===== src/rtl/paged_mmu_pipe.sv =====
// Pipelined page-translation unit: a 2^IDX_W-entry page table written over the SR bus,
// cleared by a post-reset sweep, and a one-deep valid/ready response stage with fault counting.
module paged_mmu_pipe #(
  parameter int          VA_W    = 16,
  parameter int          PA_W    = 24,
  parameter int          IDX_W   = 4,
  parameter logic [15:0] SR_BASE = 16'h0100
) (
  input  logic            i_clk,
  input  logic            i_rst,
  input  logic            i_req_valid,
  output logic            o_req_ready,
  input  logic [VA_W-1:0] i_req_addr,
  input  logic            i_pag_en,
  output logic            o_rsp_valid,
  input  logic            i_rsp_ready,
  output logic [PA_W-1:0] o_rsp_addr,
  output logic            o_rsp_cacheable,
  output logic            o_rsp_fault,
  input  logic [15:0]     i_sr_addr,
  input  logic [15:0]     i_sr_data,
  input  logic            i_sr_we,
  output logic            o_busy,
  output logic [7:0]      o_fault_cnt
);
  localparam int OFF_W   = VA_W - IDX_W;
  localparam int FRAME_W = PA_W - OFF_W;
  localparam int ENT_W   = FRAME_W + 2;
  localparam int ENTRIES = 2 ** IDX_W;
  localparam logic [15:0] ENT_MASK = 16'hC000 | 16'((1 << FRAME_W) - 1);

  typedef enum logic {ST_CLEAR, ST_RUN} state_e;

  function automatic logic [7:0] sat_inc8(input logic [7:0] v);
    return (v == 8'hFF) ? v : v + 8'd1;
  endfunction

  state_e             state_q;
  logic [IDX_W-1:0]   cnt_q;
  logic [ENT_W-1:0]   tbl_q [ENTRIES];

  logic [15:0]        sr_off;
  logic               sr_hit;
  logic               sr_data_unused;
  logic [ENT_W-1:0]   ent;
  logic               acc;
  logic [PA_W-1:0]    xl_addr;
  logic               xl_c, xl_f;

  logic               rsp_valid_q, rsp_valid_d;
  logic [PA_W-1:0]    rsp_addr_q, rsp_addr_d;
  logic               rsp_c_q, rsp_c_d;
  logic               rsp_f_q, rsp_f_d;
  logic [7:0]         fault_cnt_q, fault_cnt_d;

  // Control FSM: sweep every entry once, then run until the next reset.
  always_ff @(posedge i_clk) begin
    if (i_rst) begin
      state_q <= ST_CLEAR;
      cnt_q   <= '0;
    end else if (state_q == ST_CLEAR) begin
      cnt_q <= cnt_q + IDX_W'(1);
      if (cnt_q == '1) state_q <= ST_RUN;
    end
  end

  // Table write port: the sweep owns it while clearing, so SR writes are dropped then.
  assign sr_off         = i_sr_addr - SR_BASE;
  assign sr_hit         = i_sr_we && (i_sr_addr >= SR_BASE) && (sr_off[15:IDX_W] == '0);
  assign sr_data_unused = ^(i_sr_data & ~ENT_MASK);

  always_ff @(posedge i_clk) begin
    if (state_q == ST_CLEAR) tbl_q[cnt_q] <= '0;
    else if (sr_hit)         tbl_q[sr_off[IDX_W-1:0]] <= {i_sr_data[15], i_sr_data[14], i_sr_data[FRAME_W-1:0]};
  end

  // Lookup reads the registered table, so a same-edge SR write is seen only by later requests.
  assign ent         = tbl_q[i_req_addr[VA_W-1 -: IDX_W]];
  assign o_req_ready = (state_q == ST_RUN) && (!rsp_valid_q || i_rsp_ready);
  assign acc         = i_req_valid && o_req_ready;

  always_comb begin
    xl_addr = '0;
    xl_c    = 1'b0;
    xl_f    = 1'b0;
    if (!i_pag_en) begin
      xl_addr = PA_W'(i_req_addr);
      xl_c    = 1'b1;
    end else if (ent[ENT_W-1]) begin
      xl_addr = {ent[FRAME_W-1:0], i_req_addr[OFF_W-1:0]};
      xl_c    = ent[ENT_W-2];
    end else begin
      xl_f    = 1'b1;
    end
  end

  always_comb begin
    rsp_valid_d = rsp_valid_q;
    rsp_addr_d  = rsp_addr_q;
    rsp_c_d     = rsp_c_q;
    rsp_f_d     = rsp_f_q;
    fault_cnt_d = fault_cnt_q;
    if (acc) begin
      rsp_valid_d = 1'b1;
      rsp_addr_d  = xl_addr;
      rsp_c_d     = xl_c;
      rsp_f_d     = xl_f;
      if (xl_f) fault_cnt_d = sat_inc8(fault_cnt_q);
    end else if (i_rsp_ready) begin
      rsp_valid_d = 1'b0;
    end
  end

  // Response stage: holds its payload until the consumer takes it.
  always_ff @(posedge i_clk) begin
    if (i_rst) begin
      rsp_valid_q <= 1'b0;
      rsp_addr_q  <= '0;
      rsp_c_q     <= 1'b0;
      rsp_f_q     <= 1'b0;
      fault_cnt_q <= '0;
    end else begin
      rsp_valid_q <= rsp_valid_d;
      rsp_addr_q  <= rsp_addr_d;
      rsp_c_q     <= rsp_c_d;
      rsp_f_q     <= rsp_f_d;
      fault_cnt_q <= fault_cnt_d;
    end
  end

  assign o_busy          = (state_q == ST_CLEAR);
  assign o_rsp_valid     = rsp_valid_q;
  assign o_rsp_addr      = rsp_addr_q;
  assign o_rsp_cacheable = rsp_c_q;
  assign o_rsp_fault     = rsp_f_q;
  assign o_fault_cnt     = fault_cnt_q;
endmodule


===== config.mk =====
export PLATFORM = asap7
export DESIGN_NAME = paged_mmu_pipe
export DESIGN_NICKNAME = d
export VERILOG_FILES = /design/src/rtl/paged_mmu_pipe.sv
export SDC_FILE = /design/constraint.sdc
export NUM_CORES = 1
export LEC_CHECK = 0
export ABC_AREA = 1
export BUFFER_PORTS_ARGS = -buffer_cell BUFx2_ASAP7_75t_R
export CAP_MARGIN = 30
export CORE_ASPECT_RATIO = 2
export CORE_MARGIN = 1
export CORE_UTILIZATION = 60
export CORNER = BC
export CTS_BUF_LIST = BUFx4_ASAP7_75t_R BUFx8_ASAP7_75t_R BUFx16f_ASAP7_75t_R
export DETAILED_ROUTE_END_ITERATION = 8
export GPL_ROUTABILITY_DRIVEN = 1
export PLACE_DENSITY = 0.8
export SLEW_MARGIN = 20
export SYNTH_ARGS = -nofsm -noshare
export SYNTH_HDL_FRONTEND = slang
export SYNTH_SLANG_ARGS = --single-unit
export TNS_END_PERCENT = 10

===== constraint.sdc =====
# times in ps, capacitances in fF
create_clock -name i_clk -period 370 [get_ports i_clk]
set_input_delay 18.5 -clock i_clk [delete_from_list [all_inputs] [get_ports i_clk]]
set_output_delay 18.5 -clock i_clk [all_outputs]
set_load 1 [all_outputs]

==> impl_metrics.ini, run 1 <==
[run_status]
run_status = completed

[drt]
firstDrtPassIters = 4
ant_nets = 0
routed_via_density = 7.35
drcViolationCount = 0
route.final.wire_length_mm = 5.16
avgRoutedWirePerCell_um = 2.41
detailedRoute.firstIterationViolations = 301
dr_total_vias = 15800

[worst_setup_path]
worstReg2RegStart = state_q$_SDFF_PP0_
timing.critical_path.required_ps = 421
timing.rr.end = tbl_q[12][8]$_DFFE_PP_
reg2reg_depth = 12
reg2reg_setup_slack_ps = 28
timing.critical_path.from_type = register
cp-end-kind = register
critical_path_at_ps = 393
worstSetupPathType = reg -> reg
critical_path_peak_fanout = 51

[worst_hold_path]
min_delay_worst_endpoint = cnt_q[3]$_SDFFE_PP0N_
min_delay_path_depth = 3
holdCritStartpoint = i_rst
timing.hold.worst.class = in -> reg

[sta]
timing.final.crit_period_ps = 342
slew_viols_final = 0
fmax_ghz = 2.92
rsz0062_at_grt = false
fin_skew_ps = 5.05
setup_viol_count_final = 0
max_slew_margin_pct = 43.0
setup-tns-final_ps = 0
worst-slew-pin-transition_ps = 182
hold_slack_ps = 4.27
hold_violations = 0
fin_crit_sh_pct = 92.5

[synth]
synth_top_cell_area_share_pct = 33.4
seq_total_area_yosys_pct = 33.4
nets_in_the_synthesized_netlist = 1904
ys_ff_latch = 264
synthTopCellsByArea = DFFHQNx1 33%, AO21x1 10%, AOI21x1 9.2%, NOR3x1 7.9%, OAI21x1 7.7%
yosys_warnings = 1
syn_inst = 1850
synth.most_common_cell = DFFHQNx1
yosysUniqueCellTypes = 26
synth_commonest_cells = 264 x DFFHQNx1, 263 x AO21x1, 237 x INVx1, 181 x AOI21x1
synth_area_um2 = 230
async_flop_share_pct = 0
avgSynthCellArea_um2 = 0.124
yosys.area.top_type = DFFHQNx1
most_used_flip_flop_cell_after_synthesis = DFFHQNx1

[cts]
cts_root_buffer = BUFx8
tritoncts = done
cts-htree-levels = 1
clock_pin_transition_on_the_worst_setup_and_hold_timing_paths_ps = 16
cts.sinks = 264
postCtsResizedCells = 0
cts_inserted_buffers = 14
cts_max_path_buffers = 3
clock_insertion_delay_at_the_later_pin_of_the_skew_report_ps = 64

[global_routing]
global_route_track_usage_on_m4_pct = 1.26
grt_overflow = 0
first_global_vias = 15000
grtUsagem2_pct = 25.7
grt_util_all_layers_pct = 13.3
global_route.usage.m3_pct = 33.1
globalRoute.busiestLayer = M3
pin_count_of_the_biggest_net_entering_global_routing = 83
grt_first_pass_wirelength_mm = 7.91

[pwr]
seq_power_share_pct = 49.3
vdd.ir_drop.worst_v = 0.00508
clock_power_share_pct = 28.8
power.share.combinational_pct = 21.9
p_int_mw = 1.90
p_per_area_nw_per_um2 = 10900
power.share.switching_pct = 29.8
power.leakage_nw = 145
p_sw_mw = 0.807

[layout]
final_net_count = 1987
layout.filler_cells = 1998
syn_to_final_growth_pct = 7.43
drive_gt1_share_pct = 20.2
antenna_cells_inserted = 0

[die]
io_pins = 91
die-area_um2 = 471
die_w_um = 15.9
std_cell_rows = 102
floorplan.core_area_um2 = 381
die_y_um = 29.7
floorplan.initialDensity_pct = 60.5

[placed_design]
numPortBuffers = 88
place_congestion = 0.578
detailed_place_hpwl_mm = 3.57

[run]
cap_violations = 0
==> worst max-delay path: stages, from the launching register on <==
cell	delay, ps
DFFHQNx1	45
INVx3	12
NAND2x1	11
NOR2x1	12
NAND2x2	22
NOR2x2	35
NAND2x2	21
NAND2x2	19
NOR2x2	28
BUFx6f	32
NAND2x1	11
BUFx3	29
OAI21x1	15
==> cell type report <==
cell class | count | area (um^2) | area share (%)
repair buffers | 226 | 18.7 | 7.55
inverters | 244 | 10.8 | 4.37
well taps | 204 | 5.95 | 2.40
flip-flops and latches | 264 | 77.0 | 31.1
multi-input cells | 1183 | 129 | 52.3
clock buffers | 18 | 5.04 | 2.04
clock inverters | 6 | 0.642 | 0.259
==> routing by layer <==
| metal | up-vias | routed length (um) |
|---|---|---|
| M3 | 782 | 3050 |
| M1 | 6163 | - |
| M4 | 81 | 424 |
| M7 | - | 0 |
| M2 | 8730 | 1560 |
| M6 | 0 | 0 |
| M5 | 0 | 132 |
==> how the worst max path moves through the flow <==
stage | start | end | slack (ps) | depth (start not counted)
3_3_place_gp | state_q$_SDFF_PP0_ | tbl_q[12][8]$_DFFE_PP_ | 43 | 12
4_1_cts | state_q$_SDFF_PP0_ | tbl_q[12][5]$_DFFE_PP_ | 36 | 12
2_1_floorplan | state_q$_SDFF_PP0_ | tbl_q[14][0]$_DFFE_PP_ | 100 | 12
5_1_grt | state_q$_SDFF_PP0_ | tbl_q[12][8]$_DFFE_PP_ | 19 | 12
3_5_place_dp | state_q$_SDFF_PP0_ | tbl_q[12][8]$_DFFE_PP_ | 41 | 12
6_report | state_q$_SDFF_PP0_ | tbl_q[12][8]$_DFFE_PP_ | 28 | 12
==> sequential cells by signal, indices dropped and copies added, names as in the netlist <==
signal,flops
cnt_q,4
state_q,1
o_rsp_fault,1
o_rsp_cacheable,1
o_rsp_valid,1
o_rsp_addr,24
tbl_q,224
o_fault_cnt,8
==> power by group through the flow <==
stage                     sequential [mW]  clock [mW]  combinational (mW)
after CTS                            1.34       0.778               0.592
after global routing                 1.34       0.804               0.618
after detailed placement             1.37           0               0.579
final                                1.33       0.779               0.594
after floorplan                      1.37           0               0.518
after global placement               1.37           0               0.572
==> repair_timing <==
action                    4_1_cts  5_1_grt
hold buffers                   71        0
setup buffers                   0        0
hold endpoints to repair      156        0
==> per-stage QoR <==
stage	power, mW	setup WS (ps)	instances	instance area, um^2	utilization [%]
after floorplan	1.88	100	1850	230	-
after global placement	1.94	43.0	2049	236	62.1
after detailed placement	1.95	41.0	2050	237	62.1
after CTS	2.71	35.6	2145	247	65.0
after global routing	2.76	19.1	2145	247	65.0
final	2.71	27.7	2145	247	65.0
==> layout by cell type (no fill, tap or decap), drive strengths merged <==
cell / instances
DFFHQN: 264
AO21: 263
INV: 249
BUF: 244
AOI21: 181
NOR2: 155
OAI21: 152
NAND2: 130
NOR3: 114
NAND3: 67
AND2: 53
OA21: 52
XOR2: 6
AOI211: 4
AND3: 3
AND4: 1
OR4: 1
OR2: 1
CKINVDC: 1
==> cells by family after synthesis <==
kind of cell / synth area share [%]
xor gates and xnor gates: 0.418
AOI/OAI and AO/OA: 29.5
and+or+nand+nor: 26.0
DFF: 33.4
buffers and inverters: 10.7
Note: power is estimated with default switching activity, not from simulation.
==> run 2: changes to the inputs <==
- ABC_AREA: 1 -> unset
- CTS_BUF_LIST: BUFx4_ASAP7_75t_R BUFx8_ASAP7_75t_R BUFx16f_ASAP7_75t_R -> BUFx4_ASAP7_75t_R BUFx8_ASAP7_75t_R
- PLACE_DENSITY: 0.8 -> 0.81
==> run 2 against run 1 <==
  * Hold slack improved by 0.40 ps
  * Sequential power rose by 9%
  * Largest cell class unchanged
  * Clock skew barely moved
  * Critical endpoint is now tbl_q[10][11]$_DFFE_PP_
  * Synthesized cell count fell by 23%
==> impl_metrics.ini, run 2 <==
[die]
die-area_um2 = 380
die_y_um = 26.6
floorplan.initialDensity_pct = 60.9
io_pins = 91
floorplan.core_area_um2 = 298
die_w_um = 14.3
std_cell_rows = 90

[worst_setup_path]
cp-end-kind = register
timing.critical_path.max_delay_family = simple AND/OR/NAND/NOR gates
timing.critical_path.from_type = register
timing.critical_path.required_ps = 431
path_cells = NOR3x2 -> AND2x2 -> OA21x2 -> BUFx3 -> AND3x1 -> BUFx3 -> NOR2x1 -> AO21x1
cp_slowest_cell = DFFHQNx1
worstSetupPathType = reg -> reg
cp.buffers_inverters = 2
critical_path_at_ps = 341
crit_path_frequent_cell = BUFx3
critical_path_peak_fanout = 30
critical_path.max_stage_delay_ps = 49

[cts]
cts.sinks = 264
cts_root_buffer = BUFx8
post-cts-setup-buffer-count = 0
clock_pin_transition_on_the_worst_setup_and_hold_timing_paths_ps = 13
tritoncts = done
cts_max_path_buffers = 3
cts-htree-levels = 1
cts_inserted_buffers = 26
clock_insertion_delay_at_the_later_pin_of_the_skew_report_ps = 64

[placed_design]
preCtsSetupSlack_ps = 67.4
detailed_place_hpwl_mm = 2.49
place_congestion = 0.563
numPortBuffers = 88
placed_cells_incl_taps = 1592

[global_routing]
first_global_vias = 11500
grt_util_all_layers_pct = 11.7
grt_first_pass_wirelength_mm = 5.80
global_route.usage.m3_pct = 27.8
globalRoute.busiestLayer = M3
grtUsagem2_pct = 23.9
grt_overflow = 0
global_route_track_usage_on_m4_pct = 1.93
pin_count_of_the_biggest_net_entering_global_routing = 68

[layout]
top_register = tbl_q
syn_to_final_growth_pct = 7.60
layout.filler_cells = 1500
largest_reg_flops = 224
antenna_cells_inserted = 0
final_net_count = 1539
mostFrequentLayoutCells = 264 x DFFHQNx1, 204 x AO21x1, 145 x NAND2x1, 133 x BUFx2, 121 x NOR2x1
most_frequent_standard_cell_in_the_layout_excluding_fill_and_tap_cells = DFFHQNx1
layout.cells.non_filler = 1685
drive_gt1_share_pct = 29.5

[sta]
max_slew_margin_pct = 56.0
fin_skew_ps = 5.09
fmax_ghz = 3.57
setup_viol_count_final = 0
fin_crit_sh_pct = 75.8
slew_viols_final = 0
rsz0062_at_grt = false
worst-slew-pin-transition_ps = 141
setup-tns-final_ps = 0
timing.final.crit_period_ps = 280
timing.final.ws_setup_ps = 89.6
hold_violations = 0

[worst_hold_path]
timing.hold.worst.class = in -> reg

[synth]
nets_in_the_synthesized_netlist = 1473
most_used_flip_flop_cell_after_synthesis = DFFHQNx1
yosys.area.top_type = DFFHQNx1
yosysUniqueCellTypes = 34
avgSynthCellArea_um2 = 0.128
synth_area_um2 = 182
syn_inst = 1419
ys_ff_latch = 264
yosys_warnings = 1
seq_total_area_yosys_pct = 42.4
synth_commonest_cells = 264 x DFFHQNx1, 204 x AO21x1, 145 x NAND2x1, 121 x NOR2x1, 115 x INVx1
synth.most_common_cell = DFFHQNx1
synth_top_cell_area_share_pct = 42.4
synthTopCellsByArea = DFFHQNx1 42%, AO21x1 9.8%, NAND2x1 7.0%, NOR2x1 5.8%, OA21x2 5.2%
async_flop_share_pct = 0

[drt]
m3RoutedLength_mm = 2.06
dr_wl_m4_um = 313
routed_via_density = 7.41
avgRoutedWirePerCell_um = 2.19
route.final.wire_length_mm = 3.70
ant_nets = 0
drt-m2-wl_mm = 1.26
dr_total_vias = 12500
drcViolationCount = 0
detailedRoute.firstIterationViolations = 324
firstDrtPassIters = 4

[run_status]
run_status = completed

[run]
cap_violations = 0

[pwr]
power.leakage_nw = 126
vdd.ir_drop.worst_v = 0.00345
p_per_area_nw_per_um2 = 14500
total_power_mw = 2.83
==> run 2: cell count changes after synthesis, moves of 41 or more <==
cell,delta
AOI21x1,-174
OAI21x1,-125
INVx1,-122
NOR3x1,-112
NAND3x1,-65
OA211x2,+65
AO21x1,-59
AND3x1,+45
OA21x2,+41
==> run 2: worst min-delay path: cells and delay by family <==
family / cells / cell delay [ps]
simple gates: 1 / 14
buf+inv: 2 / 30
compound gates: 1 / 16
==> run 2: through the flow <==
stage | cell area (um^2) | hold slack, ps | utilization (%)
4_1_cts | 195 | 1.31 | 65.6
2_1_floorplan | 182 | 23.7 | -
5_1_grt | 195 | 2.00 | 65.6
6_report | 195 | 4.67 | 65.6
3_3_place_gp | 185 | 35.4 | 62.0
3_5_place_dp | 185 | 35.4 | 62.0
==> run 2: logic make-up (layout without fill, tap and decap cells) <==
group           Yosys count  after routing  share of synthesized area, %
simple gates            465            465                          23.1
compound gates          449            449                          25.3
flops                   264            264                          42.4
buf+inv                 239            325                          9.04
xor+xnor                  2              2                         0.177
==> run 2: area by class of cell <==
type	count	area, um^2	area share (%)
clock buffer	46	7.39	3.78
clock inverter	2	0.117	0.0597
inverter	115	5.03	2.58
multi-input combinational	916	88.2	45.1
sequential	264	77.0	39.4
tap	180	5.25	2.69
timing repair buffer	162	12.4	6.35
==> run 2: path summary, 6_finish.rpt <==
check,start,end,slack [ps],depth (start not counted)
setup / recovery,state_q$_SDFF_PP0_,tbl_q[10][11]$_DFFE_PP_,90,8
hold / removal,i_pag_en,o_rsp_addr[13]$_SDFFE_PP0P_,5,4
setup reg to reg,state_q$_SDFF_PP0_,tbl_q[10][11]$_DFFE_PP_,90,8
hold reg to reg,o_rsp_fault$_SDFFE_PP0P_,o_rsp_fault$_SDFFE_PP0P_,41,1
==> run 2: power by group <==
group | internal, mW | switching, mW | leakage [nW]
combinational | 0.298 | 0.211 | 79.9
clock | 0.507 | 0.368 | 6.38
sequential | 1.33 | 0.119 | 39.5
==> run 2: what timing repair did <==
action | in CTS | in global routing
hold buffers | 45 | 0
endpoints found under the hold margin | 33 | 0
resized for setup | 0 | 0
setup endpoints to repair | 0 | 0
==> run 2: metal layers <==
| layer | share of wire [%] | vias up |
|---|---|---|
| M6 | 0 | 0 |
| M4 | 8.5 | 63 |
| M3 | 56 | 671 |
| M2 | 34 | 6801 |
| M5 | 1.7 | 2 |
| M1 | - | 4948 |
| M7 | 0 | - |
